Note: the PDK is modified. The flow below ran on ASAP7 with modified .lib files, in which the cells' delays, pin capacitances and power were randomly rescaled. The results are therefore not those of the original ASAP7. The other PDK files (.lef, .gds, wire RC) are unchanged.

## config.mk

```make
export PLATFORM = asap7
export DESIGN_NAME = fp_mul_param
export DESIGN_NICKNAME = d
export VERILOG_FILES = /design/src/rtl/fp_mul_param.sv
export SDC_FILE = /design/constraint.sdc
export NUM_CORES = 2
export LEC_CHECK = 0
export BC_NLDM_LIB_FILES = /design/modified/asap7sc7p5t_AO_RVT_FF_nldm_211120.lib /design/modified/asap7sc7p5t_INVBUF_RVT_FF_nldm_220122.lib /design/modified/asap7sc7p5t_OA_RVT_FF_nldm_211120.lib /design/modified/asap7sc7p5t_SIMPLE_RVT_FF_nldm_211120.lib /design/modified/asap7sc7p5t_SEQ_RVT_FF_nldm_220123.lib
export BUFFER_PORTS_ARGS = -buffer_cell BUFx3_ASAP7_75t_R
export CORE_MARGIN = 1.2
export CORE_UTILIZATION = 30
export CORNER = BC
export CTS_CLUSTER_DIAMETER = 30
export DETAILED_ROUTE_END_ITERATION = 10
export SYNTH_ARGS = -nofsm -noshare
export SYNTH_HDL_FRONTEND = slang
export SYNTH_SLANG_ARGS = --single-unit
```

## constraint.sdc

```tcl
# times in ps, capacitances in fF
create_clock -name clk -period 570 [get_ports clk]
set_input_delay 114 -clock clk [delete_from_list [all_inputs] [get_ports clk]]
set_output_delay 114 -clock clk [all_outputs]
set_load 10 [all_outputs]
```

## src/rtl/fp_mul_param.sv

```systemverilog
// fp_mul_param: multi-cycle IEEE-754 binary floating-point multiplier with
// configurable exponent/fraction widths, four rounding modes, subnormal
// support and IEEE exception flags.
//
// Ports:
//   clk       rising-edge clock
//   rst       asynchronous active-high reset; aborts any operation in flight
//   din1/din2 operands {sign, exponent, fraction}, sampled on accept
//   rmode     00 RNE, 01 RTZ, 10 toward +inf, 11 toward -inf
//   din_rdy   operands valid; only looked at while idle and not busy
//   busy      high from the cycle after accept until dout_rdy pulses
//   dout      result, held until the next operation completes
//   dout_rdy  one-cycle pulse marking a fresh result
//   flags     {invalid, overflow, underflow, inexact}, held with dout
module fp_mul_param #(
  parameter int EXP_W = 8,
  parameter int MAN_W = 23
) (
  input  logic                 clk,
  input  logic                 rst,
  input  logic [EXP_W+MAN_W:0] din1,
  input  logic [EXP_W+MAN_W:0] din2,
  input  logic [1:0]           rmode,
  input  logic                 din_rdy,
  output logic                 busy,
  output logic [EXP_W+MAN_W:0] dout,
  output logic                 dout_rdy,
  output logic [3:0]           flags
);
  localparam int W  = 1 + EXP_W + MAN_W;
  localparam int SW = MAN_W + 1;        // significand incl. hidden bit
  localparam int PW = 2 * SW;           // full product width
  localparam int XW = EXP_W + 3;        // signed working exponent, never wraps
  localparam int B  = (1 << (EXP_W - 1)) - 1;

  localparam logic signed [XW-1:0] E_MIN = XW'(1 - B);
  localparam logic signed [XW-1:0] E_MAX = XW'(B);
  localparam logic signed [XW-1:0] E_COL = XW'(1 - B - MAN_W - 2);
  localparam logic signed [XW-1:0] E_ONE = XW'(1);

  localparam logic [W-1:0] QNAN = {1'b0, {EXP_W{1'b1}}, 1'b1, {(MAN_W-1){1'b0}}};
  localparam logic [W-2:0] MAG_INF = {{EXP_W{1'b1}}, {MAN_W{1'b0}}};
  localparam logic [W-2:0] MAG_MAX = {{(EXP_W-1){1'b1}}, 1'b0, {MAN_W{1'b1}}};

  localparam logic [1:0] RM_RNE = 2'b00;
  localparam logic [1:0] RM_RTZ = 2'b01;
  localparam logic [1:0] RM_RUP = 2'b10;
  localparam logic [1:0] RM_RDN = 2'b11;

  typedef enum logic [2:0] {
    S_IDLE, S_UNPACK, S_SPECIAL, S_MUL, S_NORM, S_ROUND, S_PACK, S_DONE
  } state_t;

  state_t state_reg, state_next;

  logic [1:0][W-1:0]  op_reg;
  logic [1:0]         rm_reg;
  logic               sign_reg;
  logic [1:0][XW-1:0] ue_reg;
  logic [1:0][SW-1:0] us_reg;
  logic [1:0]         zero_reg, inf_reg, nan_reg;
  logic [PW-1:0]      prod_reg;
  logic signed [XW-1:0] exp_reg;
  logic               sticky_reg;
  logic [SW-1:0]      sig_reg;
  logic               inexact_reg;
  logic [W-1:0]       res_reg;
  logic [3:0]         flg_reg;

  logic accept;
  assign accept = (state_reg == S_IDLE) && din_rdy && !busy;

  // ---------------- field unpacking, one copy per operand ----------------
  logic [1:0][EXP_W-1:0] u_fexp;
  logic [1:0][MAN_W-1:0] u_frac;
  logic [1:0][XW-1:0]    u_exp;
  logic [1:0][SW-1:0]    u_sig;
  logic [1:0]            u_zero, u_inf, u_nan;

  genvar gi;
  generate
    for (gi = 0; gi < 2; gi++) begin : g_unpack
      assign u_fexp[gi] = op_reg[gi][W-2:MAN_W];
      assign u_frac[gi] = op_reg[gi][MAN_W-1:0];
      // Subnormals share the minimum exponent; only the hidden bit differs.
      assign u_exp[gi]  = (u_fexp[gi] == '0) ? E_MIN
                        : ({3'b000, u_fexp[gi]} - XW'(B));
      assign u_sig[gi]  = {|u_fexp[gi], u_frac[gi]};
      assign u_zero[gi] = ~|u_fexp[gi] & ~|u_frac[gi];
      assign u_inf[gi]  = &u_fexp[gi] & ~|u_frac[gi];
      assign u_nan[gi]  = &u_fexp[gi] & |u_frac[gi];
    end
  endgenerate

  // ---------------- special-operand decision ----------------
  logic sp_nan, sp_any;
  logic [W-1:0] sp_res;
  always_comb begin
    sp_nan = |nan_reg | (inf_reg[0] & zero_reg[1]) | (zero_reg[0] & inf_reg[1]);
    sp_any = sp_nan | (|inf_reg) | (|zero_reg);
    if (sp_nan)        sp_res = QNAN;
    else if (|inf_reg) sp_res = {sign_reg, MAG_INF};
    else               sp_res = {sign_reg, {(W-1){1'b0}}};
  end

  // ---------------- normalisation step ----------------
  // The product MSB carries the hidden bit at weight 2^exp. Each NORM cycle
  // performs one step; the exit test is made on the stepped value so the
  // common single-shift case leaves NORM in one cycle.
  logic [PW-1:0]        n_prod;
  logic signed [XW-1:0] n_exp;
  logic                 n_sticky, n_more;
  always_comb begin
    n_prod   = prod_reg;
    n_exp    = exp_reg;
    n_sticky = sticky_reg;
    if (exp_reg < E_COL) begin
      // Far below the subnormal range: only stickiness survives.
      n_prod   = '0;
      n_exp    = E_MIN;
      n_sticky = sticky_reg | (|prod_reg);
    end else if (!prod_reg[PW-1] && (exp_reg > E_MIN)) begin
      n_prod = prod_reg << 1;
      n_exp  = exp_reg - E_ONE;
    end else if (exp_reg < E_MIN) begin
      n_prod   = prod_reg >> 1;
      n_exp    = exp_reg + E_ONE;
      n_sticky = sticky_reg | prod_reg[0];
    end
    n_more = (n_exp < E_COL) || (!n_prod[PW-1] && (n_exp > E_MIN)) || (n_exp < E_MIN);
  end

  // ---------------- rounding ----------------
  logic [SW-1:0]        r_kept, r_sig;
  logic                 r_g, r_r, r_s, r_inc;
  logic [SW:0]          r_sum;
  logic signed [XW-1:0] r_exp;
  always_comb begin
    r_kept = prod_reg[PW-1 -: SW];
    r_g    = prod_reg[MAN_W];
    r_r    = prod_reg[MAN_W-1];
    r_s    = sticky_reg | (|prod_reg[MAN_W-2:0]);
    case (rm_reg)
      RM_RNE:  r_inc = r_g & (r_r | r_s | r_kept[0]);
      RM_RTZ:  r_inc = 1'b0;
      RM_RUP:  r_inc = (r_g | r_r | r_s) & ~sign_reg;
      default: r_inc = (r_g | r_r | r_s) & sign_reg;
    endcase
    r_sum = {1'b0, r_kept} + {{SW{1'b0}}, r_inc};
    // A subnormal rounding into the hidden bit needs no special case: the
    // exponent is already E_MIN, so it packs as the minimum normal.
    if (r_sum[SW]) begin
      r_sig = r_sum[SW:1];
      r_exp = exp_reg + E_ONE;
    end else begin
      r_sig = r_sum[SW-1:0];
      r_exp = exp_reg;
    end
  end

  // ---------------- packing / overflow ----------------
  logic             p_tiny;
  logic [EXP_W-1:0] p_bexp;
  logic [W-1:0]     p_res;
  logic [3:0]       p_flags;
  always_comb begin
    p_tiny  = ~sig_reg[MAN_W];
    p_bexp  = EXP_W'(exp_reg + E_MAX);
    p_res   = {sign_reg, (p_tiny ? {EXP_W{1'b0}} : p_bexp), sig_reg[MAN_W-1:0]};
    p_flags = {2'b00, p_tiny & inexact_reg, inexact_reg};
    if (exp_reg > E_MAX) begin
      p_flags = 4'b0101;
      case (rm_reg)
        RM_RNE:  p_res = {sign_reg, MAG_INF};
        RM_RTZ:  p_res = {sign_reg, MAG_MAX};
        RM_RUP:  p_res = sign_reg ? {1'b1, MAG_MAX} : {1'b0, MAG_INF};
        default: p_res = sign_reg ? {1'b1, MAG_INF} : {1'b0, MAG_MAX};
      endcase
    end
  end

  // ---------------- FSM ----------------
  always_ff @(posedge clk or posedge rst) begin
    if (rst) state_reg <= S_IDLE;
    else     state_reg <= state_next;
  end

  always_comb begin
    state_next = state_reg;
    case (state_reg)
      S_IDLE:    if (accept) state_next = S_UNPACK;
      S_UNPACK:  state_next = S_SPECIAL;
      S_SPECIAL: state_next = sp_any ? S_DONE : S_MUL;
      S_MUL:     state_next = S_NORM;
      S_NORM:    state_next = n_more ? S_NORM : S_ROUND;
      S_ROUND:   state_next = S_PACK;
      S_PACK:    state_next = S_DONE;
      S_DONE:    state_next = S_IDLE;
      default:   state_next = S_IDLE;
    endcase
  end

  // ---------------- datapath ----------------
  always_ff @(posedge clk or posedge rst) begin
    if (rst) begin
      op_reg      <= '0;
      rm_reg      <= '0;
      sign_reg    <= 1'b0;
      ue_reg      <= '0;
      us_reg      <= '0;
      zero_reg    <= '0;
      inf_reg     <= '0;
      nan_reg     <= '0;
      prod_reg    <= '0;
      exp_reg     <= '0;
      sticky_reg  <= 1'b0;
      sig_reg     <= '0;
      inexact_reg <= 1'b0;
      res_reg     <= '0;
      flg_reg     <= '0;
      dout        <= '0;
      flags       <= '0;
      dout_rdy    <= 1'b0;
      busy        <= 1'b0;
    end else begin
      dout_rdy <= 1'b0;
      case (state_reg)
        S_IDLE: if (accept) begin
          op_reg[0] <= din1;
          op_reg[1] <= din2;
          rm_reg    <= rmode;
          busy      <= 1'b1;
        end
        S_UNPACK: begin
          ue_reg   <= u_exp;
          us_reg   <= u_sig;
          zero_reg <= u_zero;
          inf_reg  <= u_inf;
          nan_reg  <= u_nan;
          sign_reg <= op_reg[0][W-1] ^ op_reg[1][W-1];
        end
        S_SPECIAL: if (sp_any) begin
          res_reg <= sp_res;
          flg_reg <= {sp_nan, 3'b000};
        end
        S_MUL: begin
          prod_reg   <= PW'(us_reg[0]) * PW'(us_reg[1]);
          exp_reg    <= $signed(ue_reg[0]) + $signed(ue_reg[1]) + E_ONE;
          sticky_reg <= 1'b0;
        end
        S_NORM: begin
          prod_reg   <= n_prod;
          exp_reg    <= n_exp;
          sticky_reg <= n_sticky;
        end
        S_ROUND: begin
          sig_reg     <= r_sig;
          exp_reg     <= r_exp;
          inexact_reg <= r_g | r_r | r_s;
        end
        S_PACK: begin
          res_reg <= p_res;
          flg_reg <= p_flags;
        end
        S_DONE: begin
          dout     <= res_reg;
          flags    <= flg_reg;
          dout_rdy <= 1'b1;
          busy     <= 1'b0;
        end
        default: ;
      endcase
    end
  end
endmodule

```

## asap7_excerpts/config.mk

```make
# Some lines of asap7/config.mk
# The design's config.mk overrides what is set with ?=.
export DONT_USE_CELLS          = *x1p*_ASAP7* *xp*_ASAP7*
export DONT_USE_CELLS          += SDF* ICG*
export IO_PLACER_H             ?= M4
export IO_PLACER_V             ?= M5
export PLACE_DENSITY ?= 0.60
export MIN_ROUTING_LAYER       ?= M2
export MIN_CLK_ROUTING_LAYER   ?= M4
export MAX_ROUTING_LAYER       ?= M7
```

## asap7_excerpts/tech.lef

```lef
# Some lines of asap7/lef/asap7_tech_1x_201209.lef
LAYER M2
  TYPE ROUTING ;
  DIRECTION HORIZONTAL ;
  WIDTH 0.018 ;
  PITCH 0.045 0.036 ;
END M2
LAYER M3
  TYPE ROUTING ;
  DIRECTION VERTICAL ;
  PITCH 0.036 ;
  WIDTH 0.018 ;
END M3
LAYER M4
  TYPE ROUTING ;
  DIRECTION HORIZONTAL ;
  PITCH 0.048 ;
  WIDTH 0.024 ;
END M4
LAYER M5
  TYPE ROUTING ;
  DIRECTION VERTICAL ;
  PITCH 0.048 ;
  WIDTH 0.024 ;
END M5
LAYER M6
  TYPE ROUTING ;
  DIRECTION HORIZONTAL ;
  PITCH 0.064 ;
  WIDTH 0.032 ;
END M6
LAYER M7
  TYPE ROUTING ;
  DIRECTION VERTICAL ;
  PITCH 0.064 ;
  WIDTH 0.032 ;
  TYPE ROUTING ;
  DIRECTION VERTICAL ;
END M7
# Some lines of asap7/lef/asap7sc7p5t_28_R_1x_220121a.lef
SITE asap7sc7p5t
  CLASS CORE ;
  SIZE 0.054 BY 0.270 ;
END asap7sc7p5t
```

## asap7_excerpts/setRC.tcl

```tcl
# Some lines of asap7/setRC.tcl
# kohm/um and fF/um, for estimates until the routed wires are extracted.
set_layer_rc -layer M2 -resistance 4.62311E-02 -capacitance 1.84542E-01
set_layer_rc -layer M3 -resistance 3.63251E-02 -capacitance 1.53955E-01
set_layer_rc -layer M4 -resistance 2.03083E-02 -capacitance 1.89434E-01
set_layer_rc -layer M5 -resistance 1.93005E-02 -capacitance 1.71593E-01
set_layer_rc -layer M6 -resistance 1.18619E-02 -capacitance 1.76146E-01
set_layer_rc -layer M7 -resistance 1.25311E-02 -capacitance 1.47030E-01
set_wire_rc -signal -resistance 3.23151E-02 -capacitance 1.73323E-01
set_wire_rc -clock -resistance 5.13971E-02 -capacitance 1.44549E-01
```

## asap7_excerpts/modified/cells.lib

```liberty
/* modified .lib: these are not the original PDK's values */
/* Excerpt of the modified library that the flow read. Cells: for some kinds of gate, the type with
   the most instances after synthesis. It also covers part of the worst setup path after layout.
   Some of that path's arcs have their delay table, with only the index points near the path's slews
   and loads. Where several tables fit an arc's edges, the slowest sets its delay; tables that set
   no delay on this path are left out. Further tables are examples, with their first few index
   points only. All files have the units and conditions of the first. Everything else is left out.
   */
/* /design/modified/asap7sc7p5t_AO_RVT_FF_nldm_211120.lib (modified) */
library (asap7sc7p5t_AO_RVT_FF_nldm_211120) {
  delay_model : table_lookup;
  capacitive_load_unit (1,ff);
  leakage_power_unit : "1pW";
  time_unit : "1ps";
  voltage_unit : "1V";
  nom_voltage : 0.77;
  lu_table_template (delay_template_7x7_x1) {
    variable_1 : input_net_transition;
    variable_2 : total_output_net_capacitance;
  }
  cell (AO21x1_ASAP7_75t_R) {
    area : 0.08748;
    leakage_power () {
      value : 69.7128;
    }
    pin (Y) {
      direction : output;
      function : "(A1 * A2) + (B)";
      max_capacitance : 46.08;
    }
    pin (A1) {
      direction : input;
      capacitance : 0.601408;
    }
    pin (A2) {
      direction : input;
      capacitance : 0.615148;
    }
    pin (B) {
      direction : input;
      capacitance : 0.615429;
    }
  }
  cell (AO221x1_ASAP7_75t_R) {
    area : 0.1458;
    pin (Y) {
      direction : output;
      function : "(A1 * A2) + (B1 * B2) + (C)";
      max_capacitance : 46.08;
      timing () {
        related_pin : "A2";
        timing_sense : positive_unate;
        timing_type : combinational;
        when : "(A1 * !B1 * !B2 * !C)";
        cell_rise (delay_template_7x7_x1) {
          index_1 ("5, 10");
          index_2 ("0.72, 1.44");
          values ( \
            "23.0912, 26.095", \
            "24.2117, 27.2103" \
          );
        }
      }
    }
    pin (A1) {
      direction : input;
      capacitance : 0.508666;
    }
    pin (A2) {
      direction : input;
      capacitance : 0.475506;
    }
    pin (B1) {
      direction : input;
      capacitance : 0.553322;
    }
    pin (B2) {
      direction : input;
      capacitance : 0.521458;
    }
    pin (C) {
      direction : input;
      capacitance : 0.51838;
    }
  }
}
/* /design/modified/asap7sc7p5t_INVBUF_RVT_FF_nldm_220122.lib (modified) */
library (asap7sc7p5t_INVBUF_RVT_FF_nldm_211120) {
  lu_table_template (delay_template_7x7_x1) {
    variable_1 : input_net_transition;
    variable_2 : total_output_net_capacitance;
  }
  cell (BUFx2_ASAP7_75t_R) {
    area : 0.0729;
    leakage_power () {
      value : 55.6663;
    }
    pin (Y) {
      direction : output;
      function : "A";
      max_capacitance : 92.16;
    }
    pin (A) {
      direction : input;
      capacitance : 0.455863;
    }
  }
  cell (BUFx3_ASAP7_75t_R) {
    area : 0.08748;
    pin (Y) {
      direction : output;
      function : "A";
      max_capacitance : 92.16;
      timing () {
        related_pin : "A";
        timing_sense : positive_unate;
        timing_type : combinational;
        cell_fall (delay_template_7x7_x1) {
          index_1 ("5, 10, 20");
          index_2 ("1.44, 2.88, 5.76");
          values ( \
            "10.1055, 11.4421, 13.6967", \
            "11.445, 12.7827, 15.0316", \
            "14.005, 15.3395, 17.5927" \
          );
        }
      }
    }
    pin (A) {
      direction : input;
      capacitance : 0.547875;
    }
  }
  cell (INVx1_ASAP7_75t_R) {
    area : 0.04374;
    leakage_power () {
      value : 44.0319;
    }
    pin (Y) {
      direction : output;
      function : "!A";
      max_capacitance : 46.08;
      timing () {
        related_pin : "A";
        timing_sense : negative_unate;
        timing_type : combinational;
        cell_rise (delay_template_7x7_x1) {
          index_1 ("20, 40, 80");
          index_2 ("0.72, 1.44, 2.88");
          values ( \
            "7.47025, 9.93696, 13.8239", \
            "9.96104, 13.2321, 18.439", \
            "13.3884, 17.8796, 24.8205" \
          );
        }
      }
    }
    pin (A) {
      direction : input;
      capacitance : 0.540136;
    }
  }
}
/* /design/modified/asap7sc7p5t_OA_RVT_FF_nldm_211120.lib (modified) */
library (asap7sc7p5t_OA_RVT_FF_nldm_211120) {
  lu_table_template (delay_template_7x7_x1) {
    variable_1 : input_net_transition;
    variable_2 : total_output_net_capacitance;
  }
  cell (OA211x2_ASAP7_75t_R) {
    area : 0.11664;
    pin (Y) {
      direction : output;
      function : "(A1 * B * C) + (A2 * B * C)";
      max_capacitance : 92.16;
      timing () {
        related_pin : "A1";
        timing_sense : positive_unate;
        timing_type : combinational;
        cell_fall (delay_template_7x7_x1) {
          index_1 ("5, 10, 20");
          index_2 ("1.44, 2.88");
          values ( \
            "20.5567, 23.1181", \
            "21.5114, 24.0853", \
            "23.4943, 26.0527" \
          );
        }
      }
    }
    pin (A1) {
      direction : input;
      capacitance : 0.373405;
    }
    pin (A2) {
      direction : input;
      capacitance : 0.393589;
    }
    pin (B) {
      direction : input;
      capacitance : 0.301542;
    }
    pin (C) {
      direction : input;
      capacitance : 0.30861;
    }
  }
  cell (OA21x2_ASAP7_75t_R) {
    area : 0.10206;
    leakage_power () {
      value : 119.577;
    }
    pin (Y) {
      direction : output;
      function : "(A1 * B) + (A2 * B)";
      max_capacitance : 92.16;
    }
    pin (A1) {
      direction : input;
      capacitance : 0.426666;
    }
    pin (A2) {
      direction : input;
      capacitance : 0.447458;
    }
    pin (B) {
      direction : input;
      capacitance : 0.439061;
    }
  }
}
/* /design/modified/asap7sc7p5t_SIMPLE_RVT_FF_nldm_211120.lib (modified) */
library (asap7sc7p5t_SIMPLE_RVT_FF_nldm_250407) {
  lu_table_template (delay_template_7x7) {
    variable_1 : input_net_transition;
    variable_2 : total_output_net_capacitance;
  }
  power_lut_template (power_template_7x7) {
    variable_1 : input_transition_time;
    variable_2 : total_output_net_capacitance;
  }
  cell (AND2x2_ASAP7_75t_R) {
    area : 0.08748;
    cell_leakage_power : 102.356;
    leakage_power () {
      value : 102.356;
    }
    pin (Y) {
      direction : output;
      function : "(A * B)";
      max_capacitance : 92.16;
    }
    pin (A) {
      direction : input;
      capacitance : 0.378903;
    }
    pin (B) {
      direction : input;
      capacitance : 0.386597;
    }
  }
  cell (AND2x4_ASAP7_75t_R) {
    area : 0.1458;
    pin (Y) {
      direction : output;
      function : "(A * B)";
      max_capacitance : 184.32;
      timing () {
        related_pin : "A";
        timing_sense : positive_unate;
        timing_type : combinational;
        cell_fall (delay_template_7x7) {
          index_1 ("5, 10");
          index_2 ("2.88, 5.76, 11.52");
          values ( \
            "12.9874, 15.0177, 18.491", \
            "14.5331, 16.5638, 20.0391" \
          );
        }
      }
    }
    pin (A) {
      direction : input;
      capacitance : 0.755954;
    }
    pin (B) {
      direction : input;
      capacitance : 0.728491;
    }
  }
  cell (FAx1_ASAP7_75t_R) {
    area : 0.20412;
    cell_leakage_power : 127.978;
    leakage_power () {
      value : 127.978;
    }
    pin (CON) {
      direction : output;
      function : "(!A * !B) + (!A * !CI) + (!B * !CI)";
      max_capacitance : 46.08;
      internal_power () {
        related_pin : "CI";
        rise_power (power_template_7x7) {
          index_1 ("5, 10, 20");
          index_2 ("0.72, 1.44, 2.88");
          values ( \
            "0.631452, 0.6358, 0.639004", \
            "0.622159, 0.628979, 0.634869", \
            "0.607537, 0.617484, 0.627133" \
          );
        }
      }
    }
    pin (SN) {
      direction : output;
      function : "(A * B * !CI) + (A * !B * CI) + (!A * B * CI) + (!A * !B * !CI)";
      max_capacitance : 46.08;
      timing () {
        related_pin : "B";
        timing_sense : non_unate;
        timing_type : combinational;
        cell_fall (delay_template_7x7) {
          index_1 ("5, 10, 20, 40");
          index_2 ("0.72, 1.44");
          values ( \
            "26.3248, 35.5598", \
            "27.6637, 36.946", \
            "30.5956, 39.9214", \
            "36.214, 45.9569" \
          );
        }
      }
    }
    pin (A) {
      direction : input;
      capacitance : 1.96155;
    }
    pin (B) {
      direction : input;
      capacitance : 2.1523;
    }
    pin (CI) {
      direction : input;
      capacitance : 1.58524;
    }
  }
  cell (NAND2x1_ASAP7_75t_R) {
    area : 0.08748;
    cell_leakage_power : 100.771;
    leakage_power () {
      value : 100.771;
    }
    pin (Y) {
      direction : output;
      function : "(!A) + (!B)";
      max_capacitance : 46.08;
      timing () {
        related_pin : "A";
        timing_sense : negative_unate;
        timing_type : combinational;
        cell_fall (delay_template_7x7) {
          index_1 ("5, 10, 20");
          index_2 ("0.72, 1.44");
          values ( \
            "3.74172, 4.73169", \
            "4.30764, 5.40671", \
            "5.03668, 6.30448" \
          );
        }
      }
    }
    pin (A) {
      direction : input;
      capacitance : 0.852394;
    }
    pin (B) {
      direction : input;
      capacitance : 0.853634;
    }
  }
  cell (NOR2x1_ASAP7_75t_R) {
    area : 0.08748;
    cell_leakage_power : 32.5698;
    leakage_power () {
      value : 32.5698;
    }
    pin (Y) {
      direction : output;
      function : "(!A * !B)";
      max_capacitance : 46.08;
      timing () {
        related_pin : "A";
        timing_sense : negative_unate;
        timing_type : combinational;
        cell_rise (delay_template_7x7) {
          index_1 ("5, 10, 20");
          index_2 ("0.72, 1.44, 2.88");
          values ( \
            "4.94239, 6.31843, 9.00979", \
            "5.83015, 7.25011, 9.95494", \
            "6.97387, 8.66686, 11.6724" \
          );
        }
      }
      internal_power () {
        related_pin : "B";
        rise_power (power_template_7x7) {
          index_1 ("5, 10, 20");
          index_2 ("0.72, 1.44");
          values ( \
            "0.378805, 0.387559", \
            "0.369072, 0.376332", \
            "0.367352, 0.371036" \
          );
        }
      }
    }
    pin (A) {
      direction : input;
      capacitance : 0.806186;
    }
    pin (B) {
      direction : input;
      capacitance : 0.817101;
    }
  }
  cell (OR2x2_ASAP7_75t_R) {
    area : 0.08748;
    cell_leakage_power : 142.043;
    leakage_power () {
      value : 142.043;
    }
    pin (Y) {
      direction : output;
      function : "(A) + (B)";
      max_capacitance : 92.16;
      timing () {
        related_pin : "B";
        timing_sense : positive_unate;
        timing_type : combinational;
        cell_fall (delay_template_7x7) {
          index_1 ("5, 10");
          index_2 ("1.44, 2.88");
          values ( \
            "12.98, 14.9378", \
            "14.1726, 16.1338" \
          );
        }
      }
    }
    pin (A) {
      direction : input;
      capacitance : 0.424848;
    }
    pin (B) {
      direction : input;
      capacitance : 0.423311;
    }
  }
  cell (TIEHIx1_ASAP7_75t_R) {
    area : 0.04374;
    cell_leakage_power : 0.553501;
    leakage_power () {
      value : 0.553501;
    }
    pin (H) {
      direction : output;
      function : "1";
    }
  }
  cell (XNOR2x2_ASAP7_75t_R) {
    area : 0.16038;
    cell_leakage_power : 135.841;
    leakage_power () {
      value : 135.841;
    }
    pin (Y) {
      direction : output;
      function : "(A * B) + (!A * !B)";
      max_capacitance : 92.16;
      timing () {
        related_pin : "B";
        timing_sense : non_unate;
        timing_type : combinational;
        cell_rise (delay_template_7x7) {
          index_1 ("5, 10");
          index_2 ("1.44, 2.88, 5.76");
          values ( \
            "19.2664, 21.4258, 25.2847", \
            "20.6606, 22.8134, 26.6769" \
          );
        }
      }
    }
    pin (A) {
      direction : input;
      capacitance : 0.833325;
    }
    pin (B) {
      direction : input;
      capacitance : 0.781042;
    }
  }
}
/* /design/modified/asap7sc7p5t_SEQ_RVT_FF_nldm_220123.lib (modified) */
library (asap7sc7p5t_SEQ_RVT_FF_nldm_220123) {
  lu_table_template (delay_template_7x7) {
    variable_1 : input_net_transition;
    variable_2 : total_output_net_capacitance;
  }
  power_lut_template (passive_power_template_7x1) {
    variable_1 : input_transition_time;
  }
  cell (DFFASRHQNx1_ASAP7_75t_R) {
    area : 0.37908;
    leakage_power () {
      value : 158.257;
    }
    pin (QN) {
      direction : output;
      function : "IQN";
      max_capacitance : 46.08;
      timing () {
        related_pin : "CLK";
        timing_sense : non_unate;
        timing_type : rising_edge;
        cell_fall (delay_template_7x7) {
          index_1 ("5, 10, 20");
          index_2 ("0.72, 1.44");
          values ( \
            "37.2528, 41.2495", \
            "38.8157, 42.8175", \
            "41.6739, 45.6694" \
          );
        }
      }
    }
    pin (CLK) {
      direction : input;
      capacitance : 0.422648;
      internal_power () {
        when : "(!D * !RESETN * !SETN * !QN)";
        rise_power (passive_power_template_7x1) {
          index_1 ("5, 10, 20");
          values ( \
            "0.291015, 0.286804, 0.282726" \
          );
        }
      }
    }
    pin (D) {
      direction : input;
      capacitance : 0.52368;
    }
    pin (RESETN) {
      direction : input;
      capacitance : 0.674444;
    }
    pin (SETN) {
      direction : input;
      capacitance : 0.978146;
    }
    ff (IQN,IQNN) {
      clear : "!SETN";
      clocked_on : "CLK";
      next_state : "!D";
      preset : "!RESETN";
    }
  }
}
```

(results with the modified .lib)
=== Yosys cells after proc, flatten, opt, wreduce, memory -nomap -nowiden ===
Cells that the tools add are included.

* Add/sub/neg operators: 8
* Multipliers: 1
* Order comparisons: 7
* Equality and inequality tests: 15
* Mux-type cells: 36
* Bitwise logic cells: 26
* Reductions and logical operators: 38

{| class="wikitable"
|+ Operator list
! operator !! number
|-
| two-way mux 32 bit || 5
|-
| two-way mux 48 bit || 3
|-
| case mux 32 bit (3 select lines) || 1
|-
| case mux 48 bit (2 select lines) || 1
|-
| two-way mux 11 bit || 6
|-
| case mux 32 bit (2 select lines) || 1
|-
| multiplier 24 x 24 -> 48 bit || 1
|-
| OR reduction 48 bit || 1
|-
| OR reduction 23 bit || 2
|-
| greater-than comparator 11 x 8 -> 1 bit, second input constant || 3
|-
| case mux 11 bit (3 select lines) || 1
|-
| two-way mux 31 bit || 1
|-
| adder 24 x 1 -> 25 bit || 1
|-
| two-way mux 24 bit || 1
|-
| case mux 3 bit (8 select lines) || 1
|-
| adder 11 x 2 -> 11 bit, second input constant || 2
|-
| less-than comparator 11 x 8 -> 1 bit, second input constant || 2
|-
| less-than comparator 11 x 9 -> 1 bit, second input constant || 2
|-
| OR reduction 22 bit || 1
|-
| subtractor 8 x 7 -> 9 bit, second input constant || 2
|-
| logical NOT 8 bit || 2
|-
| AND reduction 8 bit || 2
|-
| OR reduction 8 bit || 2
|-
| bitwise AND 1 bit || 12
|-
| other kinds (31) || 75
|}

* Flip-flop bits (word level): 305

=== Depth between registers and ports, before layout ===
* Depth after elaboration: 10
* Gate-level depth with buffers: 28
* Mapped depth without buffers: 24

=== Least setup slack after synthesis ===
Ideal clock, no wire load.

* Kind: register to register
* Start: register us_reg[1] in the netlist's numbering
* End: register prod_reg[36]
* Setup time: 14.9 ps
* Arrival time: 633.1 ps
* Required time: 555.1 ps
* Slack: -77.9 ps
* Stages on the path, launching flop included: 28
* Path buffers: 3
* Clock period less this slack: 647.9 ps
* Cells stage by stage: DFFASRHQNx1 > BUFx2 > BUFx2 > BUFx2 > NOR2x1 > XNOR2x2 > XNOR2x2 > FAx1 > INVx1 > AND3x1 > AO21x1 > AO22x1 > AO22x1 > XOR2x2 > XOR2x2 > FAx1 > INVx1 > FAx1 > MAJx2 > OA221x2 > OA31x2 > OA22x2 > OA221x2 > AOI21x1 > AO21x1 > XNOR2x2 > AO221x1 > OA21x2

* Word-level cells in the longest chain between the ends: 2

{| class="wikitable"
|+ RTL lines
! item !! RTL line !! source
|-
| from (decl) || 60 || <nowiki>logic [1:0][SW-1:0] us_reg;</nowiki>
|-
| from (signal assigned) || 236 || <nowiki>us_reg <= u_sig;</nowiki>
|-
| multiplier 24 x 24 -> 48 bit || 247 || <nowiki>prod_reg <= PW'(us_reg[0]) * PW'(us_reg[1]);</nowiki>
|-
| case mux 48 bit (2 select lines) || 227 || <nowiki>case (state_reg)</nowiki>
|-
| to (signal assigned) || 247 ||
|-
| to (signal assigned) || 252 || <nowiki>prod_reg <= n_prod;</nowiki>
|-
| to (decl) || 62 || <nowiki>logic [PW-1:0] prod_reg;</nowiki>
|}

Every way passes these cells.
A chain may end at the register's enable or synchronous reset.

=== Worst setup path in the final report ===
* Start: register us_reg[39] in the netlist's numbering
* End: register prod_reg[34]

Same word-level chain as after synthesis.

=== Cells and area after synthesis, for the excerpt's cell types ===
{| class="wikitable"
|+ Instances and area
! cell !! number !! total area (um^2)
|-
| INVx1 || 948 || 41.466
|-
| NOR2x1 || 594 || 51.963
|-
| FAx1 || 474 || 96.753
|-
| BUFx2 || 322 || 23.474
|-
| DFFASRHQNx1 || 301 || 114.103
|-
| OA21x2 || 239 || 24.392
|-
| NAND2x1 || 183 || 16.009
|-
| XNOR2x2 || 137 || 21.972
|-
| AO21x1 || 132 || 11.547
|-
| OR2x2 || 126 || 11.022
|-
| AND2x2 || 108 || 9.448
|-
| AO221x1 || 40 || 5.832
|-
| OA211x2 || 29 || 3.383
|-
| BUFx3 || 9 || 0.787
|-
| TIEHIx1 || 1 || 0.044
|-
| other types (25) || 655 || 78.032
|-
| all cells || 4,298 || 510.227
|}

=== Slew, load and delay along the final worst setup path ===
With extracted wires. A load is pins plus wire; the timer also models wire resistance, so a delay can differ from the table's value at that load.

* Kind: register to register
* Clock arrival at the launching flip-flop: 58.1 ps

{| class="wikitable"
|+ Arc by arc
! cell !! arc !! edge in and out !! wire delay to the input (ps) !! input transition (ps) !! fanout !! load capacitance (fF) !! cell delay (ps)
|-
| DFFASRHQNx1 || CLK to QN || rise to fall || 0.0 || 10.8 || 1 || 1.21 || 41.7
|-
| BUFx6f || A to Y || fall to fall || 0.1 || 17.8 || 2 || 1.33 || 12.3
|-
| BUFx3 || A to Y || fall to fall || 0.1 || 4.0 || 3 || 2.63 || 10.9
|-
| OR2x2 || A to Y || fall to fall || 0.2 || 6.6 || 1 || 2.20 || 14.6
|-
| FAx1 || A to SN || fall to fall || 0.2 || 8.1 || 1 || 2.08 || 45.0
|-
| FAx1 || A to SN || fall to fall || 0.1 || 45.2 || 1 || 0.99 || 39.1
|-
| INVx1 || A to Y || fall to rise || 0.2 || 28.8 || 1 || 2.32 || 14.0
|-
| FAx1 || B to SN || rise to fall || 0.2 || 18.1 || 1 || 0.89 || 32.2
|-
| INVx1 || A to Y || fall to rise || 0.1 || 22.4 || 1 || 2.18 || 12.4
|-
| FAx1 || B to SN || rise to fall || 0.0 || 15.9 || 1 || 1.09 || 34.0
|-
| INVx1 || A to Y || fall to rise || 0.2 || 26.3 || 1 || 1.75 || 11.8
|-
| FAx1 || CI to SN || rise to fall || 0.2 || 14.9 || 1 || 1.69 || 41.5
|-
| [... 5 more ...] || n/a || n/a || n/a || n/a || n/a || n/a || n/a
|-
| BUFx3 || A to Y || rise to rise || 0.0 || 23.4 || 2 || 1.55 || 13.7
|-
| XOR2x2 || B to Y || rise to rise || 0.1 || 5.8 || 2 || 1.55 || 23.0
|-
| NAND2x1 || A to Y || rise to fall || 0.1 || 9.1 || 2 || 1.20 || 4.9
|-
| OR2x2 || B to Y || fall to fall || 0.1 || 6.0 || 3 || 1.58 || 13.4
|-
| OR5x1 || A to Y || fall to fall || 0.1 || 6.7 || 1 || 0.90 || 20.7
|-
| OA221x2 || B1 to Y || fall to fall || 0.1 || 9.7 || 2 || 2.29 || 23.1
|-
| BUFx3 || A to Y || fall to fall || 0.3 || 11.5 || 2 || 1.47 || 11.8
|-
| AND2x4 || A to Y || fall to fall || 0.1 || 4.9 || 3 || 1.53 || 12.0
|-
| OA211x2 || A1 to Y || fall to fall || 0.1 || 4.9 || 1 || 0.76 || 19.3
|-
| XNOR2x2 || B to Y || fall to rise || 0.0 || 8.6 || 1 || 0.55 || 18.9
|-
| AO221x1 || A2 to Y || rise to rise || 0.0 || 6.0 || 1 || 0.51 || 22.4
|-
| OA21x2 || B to Y || rise to rise || 0.0 || 11.9 || 1 || 0.66 || 14.8
|}

* Arrival time: 655.6 ps
* Required time: 613.1 ps
* Slack: -42.5 ps

(results with the modified .lib)
==> metrics.md <==
| Metric | Value |
|---|---|
| Area overhead of the layout relative to synthesis | `13.8%` |
| Category of cells accounting for the largest share of critical-path delay | `adder cells` |
| First-pass GRT wire length | `18300 um` |
| Largest driver fanout on the critical path | `3` |
| Final-layout setup total negative slack | `-776 ps` |
| Area share of the leading cell type in the synthesized netlist | `0.224` |
| Shortest period the worst path allows | `roughly 610 ps` |
| Row Count | `152` |
| Logic depth of the worst path, buffers included | `27` |
| Achievable Freq | `1.63 GHz` |
| CTS tree | `built` |
| Arrival time of the worst setup path | `between 600 and 700 ps` |
| Final count of pins violating max slew | `0` |
| Number of cells traversed by the worst hold path | `1` |
| Number of violations of the max-capacitance limit | `0` |
| Most numerous cell in the Yosys netlist | `INVx1_ASAP7_75t_R` |
| Final Hold Fails | `0` |
| Number of I/O port buffers | `106` |
| Outcome | `complete, but fails checks` |
| Detailed-route wire length | `11600 um` |
| I/O pins | `107` |
| Register area share after synthesis | `0.224` |
| Most used cell along the critical path | `FAx1_ASAP7_75t_R` |
| FF-to-FF Start | `us_reg[39]` |
| Routed via count | `roughly 36k` |
| Buffers from clock root to sink, at most | `3` |
| Post-Synthesis Cells | `approximately 4.3k` |
| Capture point of the worst reg-to-reg path | `prod_reg[34]` |
| Proportion of layout cells with a drive suffix above 1 | `0.303` |
| Iteration-0 DRC count of the detailed router | `929` |
| Worst-Margin Slew | `between 200 and 250 ps` |
| Floorplan die width | `43.6 um` |
| Worst-case reg-to-reg path depth | `27` |
| Post-synthesis cell area | `a little over 500 um^2` |
| Slowest cell on the critical path | `FAx1_ASAP7_75t_R` |
| Via density | `~7` |
| Chip height | `between 40 and 50 um` |
| Detailed placer's ending HPWL | `9450 um` |
| GRT Overall Usage | `0.0735` |
| Worst setup path class | `reg2reg` |
| DR WL M3 | `about 5800 um` |
| Worst Setup Start Kind | `flip-flop` |
| Count of unresolved DRC violations after routing | `0` |
| Hold Crit Endpoint | `nan_reg[1]` |
| Tightest slew margin relative to the limit | `0.368` |
| List of most frequent post-synthesis cells | `948 x INVx1_ASAP7_75t_R, 594 x NOR2x1_ASAP7_75t_R, 474 x FAx1_ASAP7_75t_R` |
| Post-synth top area cell | `DFFASRHQNx1_ASAP7_75t_R` |
| Die area | `1900 um^2` |
| CTS buffer count | `20` |
| Number of warning messages in the yosys log | `1` |
| Number of levels in the clock H-tree | `1` |
| TritonCTS Sinks | `about 300` |
| Min-delay worst type | `reg2reg` |
| Top post-synthesis cells by area | `DFFASRHQNx1_ASAP7_75t_R 22%, FAx1_ASAP7_75t_R 19%, NOR2x1_ASAP7_75t_R 10%` |
| Setup slack on the worst flop-to-flop path | `-42 ps` |
| Worst-skew pair later-pin latency | `60 ps` |
| RD Place Congestion | `0.588` |
| Starting Density | `0.302` |
| Antenna Diode Count | `0` |
| Average cell area after synthesis | `roughly 0.12 um^2` |
| Number of global-route vias before repair | `33.6k` |
| Count of unique library cells instantiated by Yosys | `40` |
| Required time worst endpoint | `~600 ps` |
| Total gr overflow | `0` |
| Number of buffer and inverter stages on the critical path | `9` |
| Area of the core | `1690 um^2` |
| Per-cell routed wire length | `about 2.2 um` |
| Pin count of the biggest net entering global routing | `96` |
| Setup ws final | `-42.5 ps` |
| Final setup vio count | `28` |
| Number of flip-flops under the largest register name | `64` |
| Number of routed nets with antenna violations | `0` |
| Clk_skew | `7.93 ps` |
| Crit share post-route | `1.07` |
| M4 wire len | `1160 um` |
| Failing checks | `negative setup slack` |
| Clock tree root driver cell | `BUFx8_ASAP7_75t_R` |
| First-pass iteration count of the detailed router | `4` |
| Net count of the finished layout | `about 5.4k` |
| Kind of end point of the critical path | `flip-flop` |
| Ys async rst share | `1.00` |
| Maximum cell stage delay along the critical path | `45 ps` |
| Unrepaired setup endpoints after global routing | `true` |
| Reg clk slew, reported paths | `between 10 and 15 ps` |
| WL M2 | `4530 um` |
| Start point of the worst hold path | `nan_reg[1]` |
| Flip-flop cell with the highest count after synthesis | `DFFASRHQNx1_ASAP7_75t_R` |
| Number of fill cells in the layout | `7900` |
| Post-synthesis register bit count | `301` |
==> worst max-delay path by stage <==
stage	startpoint	end	slack [ps]
after global routing	us_reg[10]	prod_reg[34]	-59
after global placement	us_reg[6]	prod_reg[36]	-48
after floorplan	us_reg[1]	prod_reg[36]	-45
after CTS	us_reg[6]	prod_reg[36]	-49
after detailed placement	us_reg[6]	prod_reg[36]	-52
final	us_reg[39]	prod_reg[34]	-42
==> worst reg2reg max path: stages (launching register included) <==
cell                     delay [ps]
DFFASRHQNx1_ASAP7_75t_R          42
BUFx6f_ASAP7_75t_R               12
BUFx3_ASAP7_75t_R                11
OR2x2_ASAP7_75t_R                15
FAx1_ASAP7_75t_R                 45
FAx1_ASAP7_75t_R                 39
INVx1_ASAP7_75t_R                14
FAx1_ASAP7_75t_R                 32
INVx1_ASAP7_75t_R                12
FAx1_ASAP7_75t_R                 34
INVx1_ASAP7_75t_R                12
FAx1_ASAP7_75t_R                 42
INVx1_ASAP7_75t_R                15
FAx1_ASAP7_75t_R                 31
INVx1_ASAP7_75t_R                12
FAx1_ASAP7_75t_R                 30
BUFx3_ASAP7_75t_R                14
XOR2x2_ASAP7_75t_R               23
NAND2x1_ASAP7_75t_R               5
OR2x2_ASAP7_75t_R                13
OR5x1_ASAP7_75t_R                21
OA221x2_ASAP7_75t_R              23
BUFx3_ASAP7_75t_R                12
AND2x4_ASAP7_75t_R               12
OA211x2_ASAP7_75t_R              19
XNOR2x2_ASAP7_75t_R              19
AO221x1_ASAP7_75t_R              22
OA21x2_ASAP7_75t_R               15
==> cell families after synthesis <==
| logic type | share of synthesized area |
|---|---|
| AND/OR/NAND/NOR | 0.226 |
| buffers and inverters | 0.129 |
| AO/OA/AOI/OAI | 0.138 |
| adder cells (fa/ha/maj) | 0.204 |
| flip-flops | 0.224 |
| XOR/XNOR | 0.0792 |
| other | 0.0000857 |
==> per-layer routing <==
metal | track usage | vias up | share of wire
M6 | 0 | 0 | 0
M5 | 0.00464 | 0 | 0.0099
M7 | 0 | - | 0
M2 | 0.188 | 21024 | 0.39
M3 | 0.149 | 2045 | 0.50
M4 | 0.0153 | 112 | 0.10
M1 | - | 12843 | -
==> cell type report <==
class / instances / area, um^2 / share of cell area
multi-input cells: 2717 / 331 / 0.571
flip-flops and latches: 301 / 114 / 0.196
tie cells: 301 / 13.2 / 0.0227
well taps: 381 / 11.1 / 0.0191
clock buffers: 28 / 7.13 / 0.0123
inverters: 948 / 41.6 / 0.0716
clock inverters: 8 / 1.31 / 0.00226
repair buffers: 611 / 61.0 / 0.105
==> layout by cell type, fill, tap and decap left out, types with 29 or more instances in the layout <==
master / count
OAI21x1_ASAP7_75t_R: 73
NOR2x1_ASAP7_75t_R: 586
AOI21x1_ASAP7_75t_R: 77
MAJx2_ASAP7_75t_R: 56
NAND2x1_ASAP7_75t_R: 182
BUFx3_ASAP7_75t_R: 485
XNOR2x2_ASAP7_75t_R: 137
AND4x1_ASAP7_75t_R: 30
OA21x2_ASAP7_75t_R: 239
TIEHIx1_ASAP7_75t_R: 301
XOR2x2_ASAP7_75t_R: 114
INVx1_ASAP7_75t_R: 942
OA211x2_ASAP7_75t_R: 29
AND2x2_ASAP7_75t_R: 100
OR2x2_ASAP7_75t_R: 126
AND3x1_ASAP7_75t_R: 85
DFFASRHQNx1_ASAP7_75t_R: 301
BUFx6f_ASAP7_75t_R: 124
FAx1_ASAP7_75t_R: 474
AO221x1_ASAP7_75t_R: 40
OR3x1_ASAP7_75t_R: 110
AO21x1_ASAP7_75t_R: 129
==> repair_timing <==
item / CTS / global route
hold buffers: 0 / 0
cloned: 0 / 1
gates resized for setup: 15 / 21
setup buffers: 36 / 46
pin swaps: 81 / 64
endpoints found under the setup margin: 28 / 30
==> metrics by stage <==
stage / util / setup WS (ps) / hold WS (ps) / cells / instance area (um^2)
2_1_floorplan: - / -44.5 / 33.3 / 4598 / 524
3_3_place_gp: 0.334 / -47.9 / 34.7 / 5177 / 563
3_5_place_dp: 0.334 / -51.6 / 35.8 / 5177 / 563
4_1_cts: 0.341 / -49.4 / 36.0 / 5248 / 576
5_1_grt: 0.344 / -58.8 / 37.0 / 5295 / 581
6_report: 0.344 / -42.5 / 35.9 / 5295 / 581
Power is left out: the tool's default activity adds up to more than one toggle a clock period on the data nets, which glitch-free logic cannot reach.
